==> src/rtl/shmem_arbiter.sv <==
// Purpose: two-master arbiter onto one single-port shared memory, round-robin with per-master bus lock.
// Latency: grant and memory command are combinational in the request cycle; read data is valid one cycle after grant.
// Backpressure: a non-granted or locked-out master is held with waitrequest=1; pipelined reads sustain one per cycle.
module shmem_arbiter #(
    parameter int ADDR_W   = 7,
    parameter int DATA_W   = 64,
    parameter int LOCK_MAX = 64
) (
    input  logic                  clk,
    input  logic                  reset,

    input  logic [ADDR_W-1:0]     m0_address,
    input  logic [DATA_W/8-1:0]   m0_byteenable,
    input  logic                  m0_read,
    input  logic                  m0_write,
    input  logic [DATA_W-1:0]     m0_writedata,
    input  logic                  m0_lock,
    output logic [DATA_W-1:0]     m0_readdata,
    output logic                  m0_waitrequest,
    output logic                  m0_readdatavalid,

    input  logic [ADDR_W-1:0]     m1_address,
    input  logic [DATA_W/8-1:0]   m1_byteenable,
    input  logic                  m1_read,
    input  logic                  m1_write,
    input  logic [DATA_W-1:0]     m1_writedata,
    input  logic                  m1_lock,
    output logic [DATA_W-1:0]     m1_readdata,
    output logic                  m1_waitrequest,
    output logic                  m1_readdatavalid,

    output logic [ADDR_W-1:0]     mem_address,
    output logic [DATA_W/8-1:0]   mem_byteenable,
    output logic                  mem_chipselect,
    output logic                  mem_write,
    output logic [DATA_W-1:0]     mem_writedata,
    output logic                  mem_clken,
    input  logic [DATA_W-1:0]     mem_readdata,

    output logic                  lock_timeout
);

    localparam int CNT_W = $clog2(LOCK_MAX + 1);
    // Counter value on the cycle before it would reach LOCK_MAX; the
    // forced release happens on the same edge that the count reaches it.
    localparam logic [CNT_W-1:0] IDLE_LAST = CNT_W'(LOCK_MAX - 1);
    localparam logic [CNT_W-1:0] IDLE_SAT  = CNT_W'(LOCK_MAX);

    typedef enum logic [1:0] {RR, LOCK0, LOCK1} state_t;

    state_t            state;
    logic              rr_ptr;      // 0: m0 wins a tie, 1: m1 wins a tie
    logic [CNT_W-1:0]  idle_cnt;
    logic              rd_pend0;
    logic              rd_pend1;

    logic              req0;
    logic              req1;
    logic              gnt0;
    logic              gnt1;
    logic              owner_req;
    logic              owner_lock;

    // A read+write from one master counts as a single (write) request.
    assign req0 = m0_read | m0_write;
    assign req1 = m1_read | m1_write;

    // Request and lock qualifier of whichever master currently owns the lock.
    assign owner_req  = (state == LOCK1) ? req1    : req0;
    assign owner_lock = (state == LOCK1) ? m1_lock : m0_lock;

    // Grant decision: round-robin tie-break in RR, exclusive owner while locked, nothing in reset.
    always_comb begin
        gnt0 = 1'b0;
        gnt1 = 1'b0;
        if (!reset) begin
            case (state)
                RR: begin
                    if (req0 && req1) begin
                        gnt0 = ~rr_ptr;
                        gnt1 =  rr_ptr;
                    end else begin
                        gnt0 = req0;
                        gnt1 = req1;
                    end
                end
                LOCK0:   gnt0 = req0;
                LOCK1:   gnt1 = req1;
                default: begin
                    gnt0 = 1'b0;
                    gnt1 = 1'b0;
                end
            endcase
        end
    end

    // Steer the granted master's command onto the memory port.
    always_comb begin
        mem_address    = m0_address;
        mem_byteenable = m0_byteenable;
        mem_writedata  = m0_writedata;
        mem_write      = 1'b0;
        if (gnt1) begin
            mem_address    = m1_address;
            mem_byteenable = m1_byteenable;
            mem_writedata  = m1_writedata;
            mem_write      = m1_write;
        end else if (gnt0) begin
            mem_write      = m0_write;
        end
    end

    assign mem_chipselect = gnt0 | gnt1;
    assign mem_clken      = 1'b1;

    // Waitrequest drops only for a requesting master that holds the grant.
    assign m0_waitrequest = ~(req0 & gnt0);
    assign m1_waitrequest = ~(req1 & gnt1);

    // Read data is broadcast; readdatavalid alone tells each master it is theirs.
    assign m0_readdata = mem_readdata;
    assign m1_readdata = mem_readdata;

    // Valid is masked during reset so a read granted just before reset never completes.
    assign m0_readdatavalid = rd_pend0 & ~reset;
    assign m1_readdatavalid = rd_pend1 & ~reset;

    // One-deep read-return pipeline matching the memory's one-cycle read latency.
    always_ff @(posedge clk) begin
        if (reset) begin
            rd_pend0 <= 1'b0;
            rd_pend1 <= 1'b0;
        end else begin
            rd_pend0 <= gnt0 & m0_read & ~m0_write;
            rd_pend1 <= gnt1 & m1_read & ~m1_write;
        end
    end

    // Lock FSM, round-robin pointer, idle counter and sticky timeout flag.
    always_ff @(posedge clk) begin
        if (reset) begin
            state        <= RR;
            rr_ptr       <= 1'b0;
            idle_cnt     <= '0;
            lock_timeout <= 1'b0;
        end else begin
            // Every grant hands the next tie to the other master.
            if (gnt0) begin
                rr_ptr <= 1'b1;
            end else if (gnt1) begin
                rr_ptr <= 1'b0;
            end

            case (state)
                RR: begin
                    idle_cnt <= '0;
                    if (gnt0 && m0_lock) begin
                        state <= LOCK0;
                    end else if (gnt1 && m1_lock) begin
                        state <= LOCK1;
                    end
                end
                LOCK0, LOCK1: begin
                    // While locked the owner's request is always granted,
                    // so owner_req here means a granted transfer.
                    if (owner_req) begin
                        idle_cnt <= '0;
                        if (!owner_lock) begin
                            state <= RR;
                        end
                    end else if (idle_cnt == IDLE_LAST) begin
                        idle_cnt     <= IDLE_SAT;
                        state        <= RR;
                        lock_timeout <= 1'b1;
                    end else if (idle_cnt != IDLE_SAT) begin
                        idle_cnt <= idle_cnt + 1'b1;
                    end
                end
                default: begin
                    state <= RR;
                end
            endcase
        end
    end

endmodule

==> config.mk <==
export PLATFORM = asap7
export DESIGN_NAME = shmem_arbiter
export DESIGN_NICKNAME = d
export VERILOG_FILES = /design/src/rtl/shmem_arbiter.sv
export SDC_FILE = /design/constraint.sdc
export NUM_CORES = 1
export LEC_CHECK = 0
export BUFFER_PORTS_ARGS = -buffer_cell BUFx2_ASAP7_75t_R
export CORE_AREA = 0.5 0.5 14.6 14.8
export CORNER = WC
export CTS_BUF_LIST = BUFx2_ASAP7_75t_R
export DETAILED_ROUTE_END_ITERATION = 12
export DIE_AREA = 0 0 15.1 15.3
export SLEW_MARGIN = 15
export SYNTH_ARGS = -nofsm -noshare
export SYNTH_HDL_FRONTEND = slang
export SYNTH_SLANG_ARGS = --single-unit
==> constraint.sdc <==
# times in ps, capacitances in fF
create_clock -name clk -period 510 [get_ports clk]
set_clock_uncertainty 15 [all_clocks]
set_input_delay 127.5 -clock clk [delete_from_list [all_inputs] [get_ports clk]]
set_output_delay 127.5 -clock clk [all_outputs]
set_load 0.5 [all_outputs]
After elaboration in Yosys (flattened, before gate mapping)
Index checks and enable logic that the tools add are counted.
{"block": "totals", "mem_bits_ro": 0, "input_bits": 230, "wordCells": 68, "memories": 0, "register_bits": 13, "ram_bits": 0, "out_inout_bits": 215, "latch_bits": 0}
{"block": "classes", "n_reduce_logical": 10, "magnitude_cmp": 0, "n_div": 0, "n_bitwise": 18, "shift": 0, "multipliers": 0, "add_sub_neg": 1, "n_mux": 25, "n_eq_ne": 8}
{"cell": "$mux 64", "count": 1}
{"cell": "$mux 7", "count": 4}
{"cell": "$pmux 7 s2", "count": 1}
{"cell": "$mux 1", "count": 10}
{"cell": "$mux 2", "count": 5}
{"cell": "$ne 3x3->1 const B", "count": 3}
{"cell": "$and 1x1->1", "count": 8}
{"cell": "$mux 8", "count": 1}
{"cell": "$add 7x1->7 const B", "count": 1}
{"cell": "$eq 7x6->1 const B", "count": 1}
{"cell": "$ne 7x7->1 const B", "count": 1}
{"cell": "$not 1->1", "count": 7}
{"cell": "$reduce_and 3->1", "count": 2}
{"cell": "$ne 4x4->1 const B", "count": 1}
{"cell": "$pmux 1 s2", "count": 2}
{"cell": "$pmux 2 s2", "count": 1}
{"cell": "$reduce_bool 2->1", "count": 2}
{"cell": "$logic_and 1x1->1", "count": 3}
{"cell": "$or 1x1->1", "count": 3}
{"cell": "$eq 2x1->1 const B", "count": 1}
{"cell": "$eq 2x2->1 const B", "count": 1}
{"cell": "$logic_not 2->1", "count": 1}
{"cell": "$reduce_and 2->1", "count": 1}
{"cell": "$reduce_or 2->1", "count": 1}

Longest topological paths before layout
Gate-level depths: netlist of run 1.
{"block": "logic_depth", "ltp_word": 9, "mapped_depth": 7, "depth_no_buf": 5}

Worst setup path after synthesis of run 1
No wires, ideal clock.
{"block": "synth_timing", "kind": "in2out", "from": "input m1_read", "to": "output mem_byteenable[0]", "slack_ps": 32.9, "required_ps": 367.5, "n_path_buf": 1, "arrival_ps": 334.6, "path_stages": 5, "cell_sequence": "OAI21x1 NOR3x2 INVx2 BUFx2 AO21x1"}
{"block": "synth_between", "elab_chain_cells": 6}
{"item": "from (decl)", "line_no": "24", "source": "input logic m1_read,"}
{"item": "$or 1x1->1 (*)", "line_no": "66", "source": "assign req1 = m1_read | m1_write;"}
{"item": "$logic_and 1x1->1", "line_no": "79", "source": "if (req0 && req1) begin"}
{"item": "$mux 1", "line_no": "79"}
{"item": "$pmux 1 s2 (*)", "line_no": "77", "source": "case (state)"}
{"item": "$mux 1 (*)", "line_no": "76", "source": "if (!reset) begin"}
{"item": "$mux 8 (*)", "line_no": "103", "source": "if (gnt1) begin"}
{"item": "to (decl)", "line_no": "33", "source": "output logic [DATA_W/8-1:0] mem_byteenable,"}
Every way passes the cells marked *; elsewhere a longest branch is shown, timed or not.

Worst setup path in the final report of run 1
{"block": "layout_timing", "from": "register state[1]", "to": "output mem_writedata[28]"}
{"block": "layout_between", "elab_chain_cells": 4, "word_cells_on_any_way": 5, "cone_classes": "eq/ne (1); mux (3); reduce/logical (1)"}
{"item": "from (decl)", "line_no": "51", "source": "state_t state;"}
{"item": "from (signal assigned)", "line_no": "142", "source": "state <= RR;"}
{"item": "from (signal assigned)", "line_no": "158", "source": "state <= LOCK0;"}
{"item": "from (signal assigned)", "line_no": "160", "source": "state <= LOCK1;"}
{"item": "$eq 2x2->1 or $logic_not 2->1 (tied branches)", "line_no": "77"}
{"item": "$pmux 1 s2 (*)", "line_no": "77"}
{"item": "$mux 1 (*)", "line_no": "76"}
{"item": "$mux 64 (*)", "line_no": "103"}
{"item": "to (decl)", "line_no": "36", "source": "output logic [DATA_W-1:0] mem_writedata,"}
Marked as above.

==> impl_metrics.toml, run 1 <==
[run_status]
run_status = "finished, violations left"
violations = "negative setup slack"

[sta]
slew_viol_final = 0
relative_slew_slack = 0.726
clock.fmax_ghz = 1.77
min_period_ps = 565
final.setup.worst_slack_ps = -54.6
hold_viol_final = 0
tightest_slew_ps = 87.7
report.final.setup_viol = 80
finalHoldWorstSlack_ps = 64.0
rsz0062_at_grt = "yes"
final_min_period_over_clock_period = 1.11

[pwr]
portion_of_total_power_attributed_to_the_clock_network = 0.098
comb_power_frac = 0.723
power_report.internal_total_mw = 0.0957
sequentialPowerShare = 0.178
swShare = 0.305
cellPowerDensity_nw_per_um2 = 2460
peakVddDrop_uv = 628
leak_pwr_nw = 896
p_sw_mw = 0.0425

[global_routing]
m3_layer_usage_reported_by_global_route = 0.115
grt_busiest_layer = "M2"
globalRoutem2Util = 0.124
grt_overflow_total = 0
grt_pass1_wl_um = 1890
first_global_vias = 3751
grt_max_degree = 32
grt_resource_usage_total = 0.0649
gr-usage-m4 = 0.0360

[floorplanning]
die_height_um = 15.3
die_area_sq_um = 231
fp.coreArea_sq_um = 197
ioPinCount = 445
floorplan.initialDensity = 0.186
chipWidth_um = 15.1
fp-row-count = 52

[worst_setup_path]
cp-start-kind = "flop"
slowest_delay_ps = 90
timing_worst_setup_path_type = "reg2out"
cp.required_ps = 368
worstPathMaxFanout = 5
path_common_cell = "BUFx12f_ASAP7_75t_R"
r2r_setup_slack_ps = 71
critical-path-top-delay-family = "buffers and inverters"
timing.critical_path.buf_inv = 4
crit_path_end_kind = "output pin"
r2r_cells = 6
timing.critical_path.arrival_ps = 422
slowest_stage = "DFFHQNx1_ASAP7_75t_R"
crit_path_cell_chain = "OA211x2, NOR3x2, BUFx6f, BUFx12f, BUFx12f, AND2x4, AO21x1, BUFx3"
worstSetupPathDepth = 8

[routing]
m3_wirelength_um = 539
via_cell_ratio = 5.97
finalWirelength_um = 1390
drt_pass1_iterations = 2
dr_total_vias = 3897
routed_m2_length_um = 456
m4_wl_post_dr_um = 209
detail-route-antenna-nets = 0
drc_errors = 0
post_drt_wl_per_cell_um = 2.13
drt-initial-drc-count = 62

[cells_and_area]
drive_gt1_frac = 0.718
fin_nets = 780
n_antenna_cell = 0
layout_common_cells = "BUFx2_ASAP7_75t_R (213), AO21x1_ASAP7_75t_R (82), BUFx3_ASAP7_75t_R (56)"
final_core_util = 0.286
area_growth_syn_to_layout_pct = 53.7
final_common_cell = "BUFx2_ASAP7_75t_R"

[yosys]
postSynthRegisterBits = 13
yosys_warnings = 1
synth_cells = 405
syn-num-nets = 635
synth_compound_gate_area_share = 0.296
synth_comb_area_leader = "buffers and inverters"
synth_xor_area_frac = 0
yosys.area_share.adder = 0
syn_area_sq_um = 36.7
netlist-cell-type-count = 28
synthSimpleGateAreaFrac = 0.278
ys_seq_area_frac = 0.103
post_synth.cell_area_avg_sq_um = 0.0906

[place]
detailedPlace.worstSlack_ps = -52.8
detailedPlacementHpwl_um = 1130
routabilityCongestion = 0.546
port_buffers = 251

[clocking]
cts-root-buf = "BUFx2_ASAP7_75t_R"
clkSlewWorstSetupHoldPaths_ps = 43
tritoncts = "done"
cts-buffers-inserted = 3
clock_tree_buf_depth = 2
ctsHtreeMaxLevel = 1
worstSkewPairLatency_ps = 64
clock_sinks = 13

[worst_hold_path]
hold-path-cell-count = 1
worstHoldPathType = "reg2reg"

[flow_run]
max_cap_violations = 0
-- state kept, by name, summed over array words and instances (netlist names) --
register,flops
idle_cnt,7
rd_pend0,1
lock_timeout,1
rr_ptr,1
state,2
rd_pend1,1
-- cell usage after synthesis (all sizes together) --
master,n,area share
DFFHQN,13,0.10
OA21,5,0.014
AOI21,5,0.016
AND3,7,0.017
OR2,6,0.014
BUF,150,0.30
INV,17,0.021
OA211,3,0.0095
AOI211,2,0.0095
OAI21,6,0.019
NAND2,1,0.0024
OR3,3,0.0071
AOI221,1,0.0056
AND4,2,0.0056
AO221,2,0.0079
AO22,1,0.0036
NOR2,9,0.021
OA22,2,0.0079
TIEHI,1,0.0012
AO21,82,0.20
OR4,3,0.0083
NOR3,1,0.0079
AND2,79,0.19
AO33,2,0.0079
OR5,2,0.0064
-- per-layer routing --
layer / vias to the layer above / part of all wire
M2: 1761 / 0.33
M5: 72 / 0.10
M4: 242 / 0.15
M3: 332 / 0.39
M6: 0 / 0.029
M1: 1490 / -
M7: - / 0
-- through the flow --
step / setup TNS (ps) / power, mW / instances / instance area (sq um)
2_1_floorplan: 0 / 0.0745 / 405 / 36.7
3_3_place_gp: -2947 / 0.104 / 631 / 49.0
3_5_place_dp: -3124 / 0.104 / 631 / 49.0
4_1_cts: -4170 / 0.128 / 645 / 52.2
5_1_grt: -4950 / 0.145 / 653 / 56.4
6_report: -3690 / 0.139 / 653 / 56.4
-- worst register-to-register path, delay by kind of cell, from the launching register on --
| kind | cells | stage delay, ps |
|---|---|---|
| flip-flops | 1 | 94 |
| buffers and inverters | 2 | 85 |
| AND/OR/NAND/NOR | 2 | 109 |
| AO/OA/AOI/OAI | 2 | 136 |
-- area by class of cell --
type	count	area, sq um
tie cells	1	0.0437
fillers	970	141
clock buffers	3	0.219
multi-input cells	224	23.0
clock inverters	1	0.0583
repair buffers	290	25.5
well taps	104	3.03
flip-flops and latches	13	3.79
inverters	17	0.831
-- worst paths after layout --
kind | endpoint | start
hold / removal | lock_timeout | lock_timeout
setup / recovery | mem_writedata[28] | state[1]
hold reg to reg | lock_timeout | lock_timeout
setup reg to reg | idle_cnt[5] | state[0]
-- power groups by stage --
stage	combinational, mW	sequential, mW	clock (mW)
detailed placement	0.0784	0.0259	0
CTS	0.0892	0.0248	0.0138
global placement	0.0784	0.0259	0
floorplan	0.0487	0.0258	0
finish	0.101	0.0248	0.0137
global route	0.105	0.0248	0.0146
-- timing repair --
action | 4_1_cts | 5_1_grt
pin swaps | 4 | 11
endpoints found under the hold margin | 0 | 0
endpoints found under the setup margin | 81 | 81
cloned | 3 | 5
resized for setup | 54 | 80
setup buffers | 7 | 7
hold buffers | 0 | 0
-- logic make-up (layout without fill, tap and decap cells) --
group                  Yosys count  in the layout
other                            1              1
flip-flops                      13             13
AO/OA/AOI/OAI                  111            111
buffers and inverters          167            311
AND/OR/NAND/NOR                113            113
Power figures use the tool's default switching activity.
==> run 2: changes to the inputs <==
--- a/config.mk
+++ b/config.mk
@@ -6,11 +6,12 @@
 export NUM_CORES = 1
 export LEC_CHECK = 0
 export BUFFER_PORTS_ARGS = -buffer_cell BUFx2_ASAP7_75t_R
-export CORE_AREA = 0.5 0.5 14.6 14.8
+export CORE_AREA = 0.5 0.5 14.8 15
 export CORNER = WC
 export CTS_BUF_LIST = BUFx2_ASAP7_75t_R
+export CTS_CLUSTER_DIAMETER = 5
 export DETAILED_ROUTE_END_ITERATION = 12
-export DIE_AREA = 0 0 15.1 15.3
+export DIE_AREA = 0 0 15.3 15.5
 export SLEW_MARGIN = 15
 export SYNTH_ARGS = -nofsm -noshare
 export SYNTH_HDL_FRONTEND = slang
==> constraint.sdc (replaced) <==
# times in ps, capacitances in fF
create_clock -name clk -period 657 [get_ports clk]
set_clock_uncertainty 15 [all_clocks]
set_input_delay 164.25 -clock clk [delete_from_list [all_inputs] [get_ports clk]]
set_output_delay 164.25 -clock clk [all_outputs]
set_load 0.5 [all_outputs]
==> impl_metrics.toml, run 2 (same netlist as run 1, synthesis figures left out) <==
[run_status]
run_status = "complete, no violations"

[floorplanning]
die_height_um = 15.5
die_area_sq_um = 237
fp.coreArea_sq_um = 204
chipWidth_um = 15.3
ioPinCount = 445
fp-row-count = 53
floorplan.initialDensity = 0.180

[global_routing]
grt_max_degree = 43
globalRoutem2Util = 0.143
m3_layer_usage_reported_by_global_route = 0.115
grt_overflow_total = 0
grt_pass1_wl_um = 2030
gr-usage-m4 = 0.0460
grt_resource_usage_total = 0.0701
first_global_vias = 3676
grt_busiest_layer = "M2"

[worst_setup_path]
crit_path_end_kind = "output pin"
timing.critical_path.arrival_ps = 461
cp.required_ps = 478
cp-start-kind = "input port"
path_common_cell = "BUFx2_ASAP7_75t_R"
slowest_stage = "BUFx2_ASAP7_75t_R"
timing.critical_path.buf_inv = 4
slowest_delay_ps = 65
crit_path_cell_chain = "BUFx2, OA211x2, NOR3x2, INVx3, BUFx2, AO21x1, BUFx2"
worstPathMaxFanout = 22
timing_worst_setup_path_type = "in2out"
critical-path-top-delay-family = "buffers and inverters"

[clocking]
tritoncts = "done"
clkSlewWorstSetupHoldPaths_ps = 37
clock_tree_buf_depth = 2
post_cts_hold_buffer_count = 0
postCtsResizedCells = 0
cts_post_setup_buffers_inserted = 0
worstSkewPairLatency_ps = 61
cts-root-buf = "BUFx2_ASAP7_75t_R"
clock_sinks = 13
ctsHtreeMaxLevel = 1
cts-buffers-inserted = 3

[routing]
drt_pass1_iterations = 4
drc_errors = 0
drt-initial-drc-count = 50
post_drt_wl_per_cell_um = 2.37
dr_total_vias = 3781
detail-route-antenna-nets = 0
finalWirelength_um = 1480
via_cell_ratio = 6.05

[cells_and_area]
design_area_sq_um = 48.2
n_antenna_cell = 0
final_common_cell = "BUFx2_ASAP7_75t_R"
area_growth_syn_to_layout_pct = 31.4
regMostFlops = "idle_cnt"
top_flop_regs = "idle_cnt (7), state (2)"
finish.cell_count_without_fillers = 625
fin_nets = 750
layout_common_cells = "BUFx2_ASAP7_75t_R (259), AO21x1_ASAP7_75t_R (82), AND2x2_ASAP7_75t_R (79)"
fillCellCount = 1003
drive_gt1_frac = 0.699
max_ffs_per_register = 7

[sta]
finalHoldWorstSlack_ps = 64.8
final.setup.worst_slack_ps = 17.1
hold_viol_final = 0
rsz0062_at_grt = "no"
clock.fmax_ghz = 1.56
final.setup.tns_ps = 0
min_period_ps = 640
final_min_period_over_clock_period = 0.974
relative_slew_slack = 0.613
slew_viol_final = 0
report.final.setup_viol = 0
tightest_slew_ps = 124

[pwr]
p_sw_mw = 0.0288
peakVddDrop_uv = 499
power_report.internal_total_mw = 0.0601
swShare = 0.321
comb_power_frac = 0.663
sequentialPowerShare = 0.218
cellPowerDensity_nw_per_um2 = 1860
portion_of_total_power_attributed_to_the_clock_network = 0.118
leak_pwr_nw = 640

[worst_hold_path]
worstHoldPathType = "reg2reg"

[place]
detailedPlace.worstSlack_ps = 17.7
place_area_sq_um = 47.9
detailedPlacementHpwl_um = 1300
port_buffers = 251
routabilityCongestion = 0.581
dp.cells = 621

[flow_run]
max_cap_violations = 0
[run 2: final timing paths]
| path | start | endpoint | slack (ps) | cells past startpoint |
|---|---|---|---|---|
| worst max register to register | state[0] | idle_cnt[3] | 215 | 5 |
| worst min register to register | lock_timeout | lock_timeout | 65 | 1 |
| worst max-delay path | m0_read | mem_writedata[60] | 17 | 7 |
| worst min-delay path | lock_timeout | lock_timeout | 65 | 1 |
[run 2: final cells by class]
class                           instances  area, sq um  share of cell area
Inverter                               17        0.773              0.0160
Timing Repair Buffer                  260         19.1               0.397
Clock buffer                            4        0.292             0.00605
Multi-Input combinational cell        224         21.1               0.437
Tie cell                                1       0.0437            0.000907
Sequential cell                        13         3.79              0.0786
Tap cell                              106         3.09              0.0641
[run 2: power groups by stage]
stage               logic (mW)  registers, mW  clock network (mW)
finish                  0.0594         0.0195              0.0106
global route            0.0630         0.0195              0.0116
CTS                     0.0605         0.0195              0.0109
detailed placement      0.0603         0.0203                   0
global placement        0.0603         0.0203                   0
floorplan               0.0379         0.0200                   0
[run 2: routing by layer]
| layer | part of all wire | up-vias | wire length (um) |
|---|---|---|---|
| M5 | 0.10 | 76 | 155 |
| M4 | 0.18 | 221 | 272 |
| M7 | 0 | - | 0 |
| M3 | 0.35 | 345 | 525 |
| M2 | 0.34 | 1705 | 498 |
| M1 | - | 1430 | - |
| M6 | 0.020 | 4 | 29 |
[run 2: through the flow]
stage,utilization,power (mW)
final,0.236,0.0896
after global routing,0.236,0.0942
after CTS,0.236,0.0910
after detailed placement,0.235,0.0806
after global placement,0.235,0.0806
after floorplan,-,0.0579
